===== config.mk =====
export PLATFORM = asap7
export DESIGN_NAME = vga_sync_decoder
export DESIGN_NICKNAME = d
export VERILOG_FILES = /design/src/rtl/vga_sync_decoder.sv
export SDC_FILE = /design/constraint.sdc
export NUM_CORES = 1
export LEC_CHECK = 0
export ABC_AREA = 0
export BUFFER_PORTS_ARGS = -buffer_cell BUFx2_ASAP7_75t_R
export CORE_MARGIN = 1
export CORE_UTILIZATION = 58
export CORNER = WC
export DETAILED_ROUTE_END_ITERATION = 12
export HOLD_SLACK_MARGIN = 10.0
export PLACE_DENSITY = 0.81
export SYNTH_ARGS = -nofsm -noshare
export SYNTH_HDL_FRONTEND = slang
export SYNTH_SLANG_ARGS = --single-unit

===== constraint.sdc =====
# times in ps, capacitances in fF
create_clock -name clk -period 540 [get_ports clk]
set_clock_uncertainty 10 [all_clocks]
set_input_delay 27 -clock clk [delete_from_list [all_inputs] [get_ports clk]]
set_output_delay 27 -clock clk [all_outputs]
set_load 1 [all_outputs]

===== src/rtl/vga_sync_decoder.sv =====
// Receive-side VGA timing decoder: rebuilds pixel coordinates from an active-low
// H_sync/V_sync pair, checks line/frame lengths and reports lock and sync errors.
module vga_sync_decoder #(
  parameter int H_SYNC  = 96,
  parameter int H_BP    = 48,
  parameter int H_ACT   = 640,
  parameter int H_TOTAL = 800,
  parameter int V_SYNC  = 2,
  parameter int V_BP    = 33,
  parameter int V_ACT   = 480,
  parameter int V_TOTAL = 525
) (
  input  logic       clk,
  input  logic       rst,
  input  logic       H_sync,
  input  logic       V_sync,
  output logic [9:0] col,
  output logic [9:0] row,
  output logic       active,
  output logic       frame_start,
  output logic       locked,
  output logic       sync_err
);

  localparam logic [10:0] H_START_C = 11'(H_SYNC + H_BP);
  localparam logic [10:0] H_END_C   = 11'(H_SYNC + H_BP + H_ACT);
  localparam logic [10:0] H_LAST_C  = 11'(H_TOTAL - 1);
  localparam logic [10:0] H_MAX_C   = 11'(2 * H_TOTAL);
  localparam logic [9:0]  V_START_C = 10'(V_SYNC + V_BP);
  localparam logic [9:0]  V_END_C   = 10'(V_SYNC + V_BP + V_ACT);
  localparam logic [9:0]  V_LAST_C  = 10'(V_TOTAL - 1);
  localparam logic [9:0]  V_MAX_C   = 10'h3FF;

  typedef enum logic [1:0] {SEARCH, VERIFY, LOCKED} state_t;

  state_t      state;
  logic        h_prev;
  logic        v_line;
  logic [10:0] h_cnt;
  logic [9:0]  v_cnt;

  logic h_edge, frame_ev, line_err, frame_err, timeout;
  logic h_in, v_in;

  always_comb begin
    h_edge    = h_prev & ~H_sync;
    frame_ev  = h_edge & ~V_sync & v_line;
    line_err  = h_edge && (h_cnt != H_LAST_C);
    frame_err = (v_cnt != V_LAST_C);
    // Flag the step onto the saturation value so the timeout pulses only once.
    timeout   = !h_edge && (h_cnt == H_MAX_C - 11'd1);
  end

  // NOTE: all state below uses non-blocking assignments so every register sees
  // the pre-edge values of the others, exactly as the hardware does.
  always_ff @(posedge clk) begin
    if (rst) begin
      state       <= SEARCH;
      h_prev      <= 1'b0;
      v_line      <= 1'b0;
      h_cnt       <= '0;
      v_cnt       <= '0;
      frame_start <= 1'b0;
      locked      <= 1'b0;
      sync_err    <= 1'b0;
    end else begin
      h_prev      <= H_sync;
      frame_start <= frame_ev;
      sync_err    <= 1'b0;

      if (h_edge) begin
        h_cnt  <= '0;
        v_line <= V_sync;
        if (frame_ev)
          v_cnt <= '0;
        else if (v_cnt != V_MAX_C)
          v_cnt <= v_cnt + 10'd1;
      end else if (h_cnt != H_MAX_C) begin
        h_cnt <= h_cnt + 11'd1;
      end

      // A line error outranks a frame error on the same edge: one pulse, back to SEARCH.
      case (state)
        SEARCH: begin
          if (frame_ev) state <= VERIFY;
        end
        VERIFY, LOCKED: begin
          if (line_err || timeout) begin
            state    <= SEARCH;
            locked   <= 1'b0;
            sync_err <= 1'b1;
          end else if (frame_ev) begin
            if (frame_err) begin
              state    <= VERIFY;
              locked   <= 1'b0;
              sync_err <= 1'b1;
            end else begin
              state  <= LOCKED;
              locked <= 1'b1;
            end
          end
        end
        default: begin
          state  <= SEARCH;
          locked <= 1'b0;
        end
      endcase
    end
  end

  // NOTE: every output of this block gets a value on every path, so no latch is inferred.
  always_comb begin
    h_in   = (h_cnt >= H_START_C) && (h_cnt < H_END_C);
    v_in   = (v_cnt >= V_START_C) && (v_cnt < V_END_C);
    active = locked && h_in && v_in;
    col    = '0;
    row    = '0;
    if (active) begin
      col = 10'(h_cnt - H_START_C);
      row = v_cnt - V_START_C;
    end
  end

endmodule


==> impl_metrics.csv <==
group,metric,value,unit
outcome,outcome,"complete, no violations",
hold_path,hold_depth,4,
timing,setup_tns,0,ps
hold_path,hp-start,"rst",
timing,period_needed,514.2,ps
die,core_region_area,43.04,µm²
grt,grt.overflow.total,0,
die,rows,24,
layout,fin_cells,306,
die,initial_utilization,60.81,%
timing,max_freq,1.945,GHz
route,wirelength,448,µm
timing,post-route-period-util,95.23,%
flow_run,max-cap-violations,0,
logic_synthesis,ys_seq_area_share,31.20,%
logic_synthesis,synth_cells,221,
logic_synthesis,syn-cell-area,26.17,µm²
timing,final-max-slew-violation-count,0,
placed_design,place_inst,283,
worst_setup_path,start_kind,"flop",
timing,relSlewSlack,62.56,%
power,power.share.sequential,63.7,%
route,vias,1961,
logic_synthesis,ys_ff_latch,28,
worst_setup_path,required,590,ps
layout,area.growth.synth_to_final,15.88,%
timing,tightest_slew,119.8,ps
power,combinationalPowerShare,8.9,%
worst_setup_path,crit_arrival,564,ps
route,drt_pass1_iterations,4,
logic_synthesis,yosysWarnings,1,
cts,clk_root_buffer_cell,"BUFx2",
worst_setup_path,cpMaxStageDelayCell,"DFFHQNx1",
cts,cts_buffers,3,
layout,multi_input_area,15.83,µm²
route,wl_m2,171,µm
route,drc,0,
worst_setup_path,reg2reg_slack,26,ps
hold_path,hp-class,"input port to flop",
power,irDropWorstVdd,0.6996,mV
route,wl_m4,31,µm
die,dieArea,75.99,µm²
layout,n_antenna_cell,0,
hold_path,hold_end,"v_cnt[4]",
layout,final_cell_mix,"BUFx2, DFFHQNx1, AND2x2",
worst_setup_path,end_kind,"flop",
placed_design,hpwl,328.5,µm
timing,finalHoldWorstSlack,15.81,ps
route,drtIter0Drc,38,
cts,cts_tree,"built",
route,vias_per_cell,6.408,
worst_setup_path,cp_max_fo,5,
worst_setup_path,worstRegToRegCells,7,
logic_synthesis,yosys-top-cells-area,"DFFHQNx1, AND2x2, AND3x1",
grt,grt_first_pass_wirelength,783,µm
logic_synthesis,synth_nets,225,
grt,grt_max_degree,16,
power,swShare,23.53,%
timing,hold_viol_final,0,
layout,fill_cells,264,
layout,num-nets-final,263,
power,power.density,2584,mW/mm²
power,clock_power_share,27.4,%
die,ios,28,
power,p_switching,18.44,µW
cts,path_clk_slew,73,ps
logic_synthesis,yosys.area.top_type_share,31.20,%
timing,setup_viol,0,
cts,h-tree-depth,1,
route,wl_m3,230,µm
route,ant_nets,0,
worst_setup_path,r2r-start,"h_cnt[4]",
cts,clockBufferDepth,2,
cts,numClockSinks,28,
grt,grtUsageTotal,7.772,%
worst_setup_path,r2r-end,"sync_err",
logic_synthesis,avgSynthCellArea,0.1184,µm²
worst_setup_path,slowest_delay,102,ps
die,die_y,8.717,µm
logic_synthesis,synth_top_cell_by_area,"DFFHQNx1",
worst_setup_path,crit_chain,"BUFx2 > OR5x1 > OR2x2 > OR5x1 > AND2x2 > AOI211x1 > BUFx2",
layout,final_common_cell,"BUFx2",
die,fp.dieW,8.717,µm
grt,first_global_vias,1908,
placed_design,gp_congestion,0.4985,
logic_synthesis,synth.distinct_cells,28,
placed_design,port-buffer-count,26,
power,intPower,59.48,µW
route,top_layer,"M5",
cts,clkLatencyLatePin,78,ps
layout,seqCellArea,8.179,µm²
power,p_leak,441.9,nW
route,routedWlPerCell,1.464,µm
timing,rsz0062_at_grt,"false",
layout,layout-drive-gt1-share,43.41,%
worst_setup_path,path_class,"flop to flop",
[kinds of logic (layout without fill, tap and decap cells)]
| kind of cell | Yosys count | count (layout) | share of synthesized area [%] |
|---|---|---|---|
| AOI/OAI and AO/OA | 38 | 39 | 16.32 |
| xor gates and xnor gates | 11 | 11 | 6.741 |
| buffers and inverters | 38 | 74 | 8.579 |
| DFF | 28 | 28 | 31.20 |
| other | 1 | 1 | 0.1671 |
| and+or+nand+nor | 105 | 105 | 36.99 |
[timing repair]
action,CTS,global route
pin swaps,1,1
hold buffers,8,0
endpoints found under the setup margin,20,19
setup buffers,9,1
endpoints found under the hold margin,7,0
cloned,1,0
gates resized for setup,0,1
[through the flow]
step                      power (mW)  setup WS, ps  instance area, µm²  util (%)
after CTS                    0.07895         10.64               30.17     70.09
after global routing         0.08059         4.821               30.33     70.46
final                        0.07836         25.78               30.33     70.46
after detailed placement     0.05804         50.66               28.47     66.16
after floorplan              0.05714         69.31               26.17         -
after global placement       0.05802         57.23               28.47     66.16
[worst max-delay path: cells and delay by family (launching register included)]
family / cells / cell delay (ps)
AOI/OAI and AO/OA: 1 / 20
buffers and inverters: 2 / 78
DFF: 1 / 102
and+or+nand+nor: 4 / 285
[cells in the mapped netlist]
cell      instances
OA21x2           10
XOR2x2            5
AOI21x1           5
OA31x2            1
NAND3x1           1
TIELOx1           1
AND4x1            4
BUFx6f            1
NAND2x1          17
BUFx2            12
AO21x1            7
AO221x1           1
OR5x1             2
AND3x1           21
NOR2x1           10
OR4x1             4
OA211x2           8
AND2x2           23
INVx1            22
BUFx3             3
XNOR2x2           6
OR3x1            10
DFFHQNx1         28
NOR3x1            1
OAI21x1           5
OR2x2             6
AND5x1            6
AOI211x1          1
[worst max path at each step]
stage                   from  endpoint  cells past startpoint
floorplan           h_cnt[4]  state[1]                      6
global placement    v_cnt[1]    row[7]                      6
detailed placement  v_cnt[1]    row[7]                      6
CTS                 h_cnt[7]    col[7]                      6
global route        v_cnt[2]    row[2]                      6
finish              h_cnt[4]  sync_err                      7
[sequential cells by signal (all words and copies together), names as in the netlist]
signal	count
locked	1
h_prev	1
v_cnt	10
sync_err	1
state	2
h_cnt	11
v_line	1
frame_start	1
[layout make-up]
type                            count  share of cell area (%)
Tap cell                           48                   4.615
Clock buffer                        4                   1.106
Multi-Input combinational cell    155                   52.21
Timing Repair Buffer               48                   11.78
Inverter                           22                   3.173
Sequential cell                    28                   26.97
Tie cell                            1                  0.1442
[power groups by stage]
stage               registers (mW)  clock network, mW  logic, mW
floorplan                   0.0519                  0    0.00524
global placement            0.0521                  0    0.00595
detailed placement          0.0521                  0    0.00596
CTS                         0.0499             0.0221    0.00699
global route                0.0500             0.0232    0.00737
finish                      0.0499             0.0215    0.00700
[per-layer routing]
metal / track usage (%) / vias to the layer above
M1: - / 821
M2: 16.35 / 1034
M3: 16.83 / 87
M4: 1.555 / 19
M5: 2.637 / 0
M6: 0 / 0
M7: 0 / -
Power figures use the tool's default switching activity.
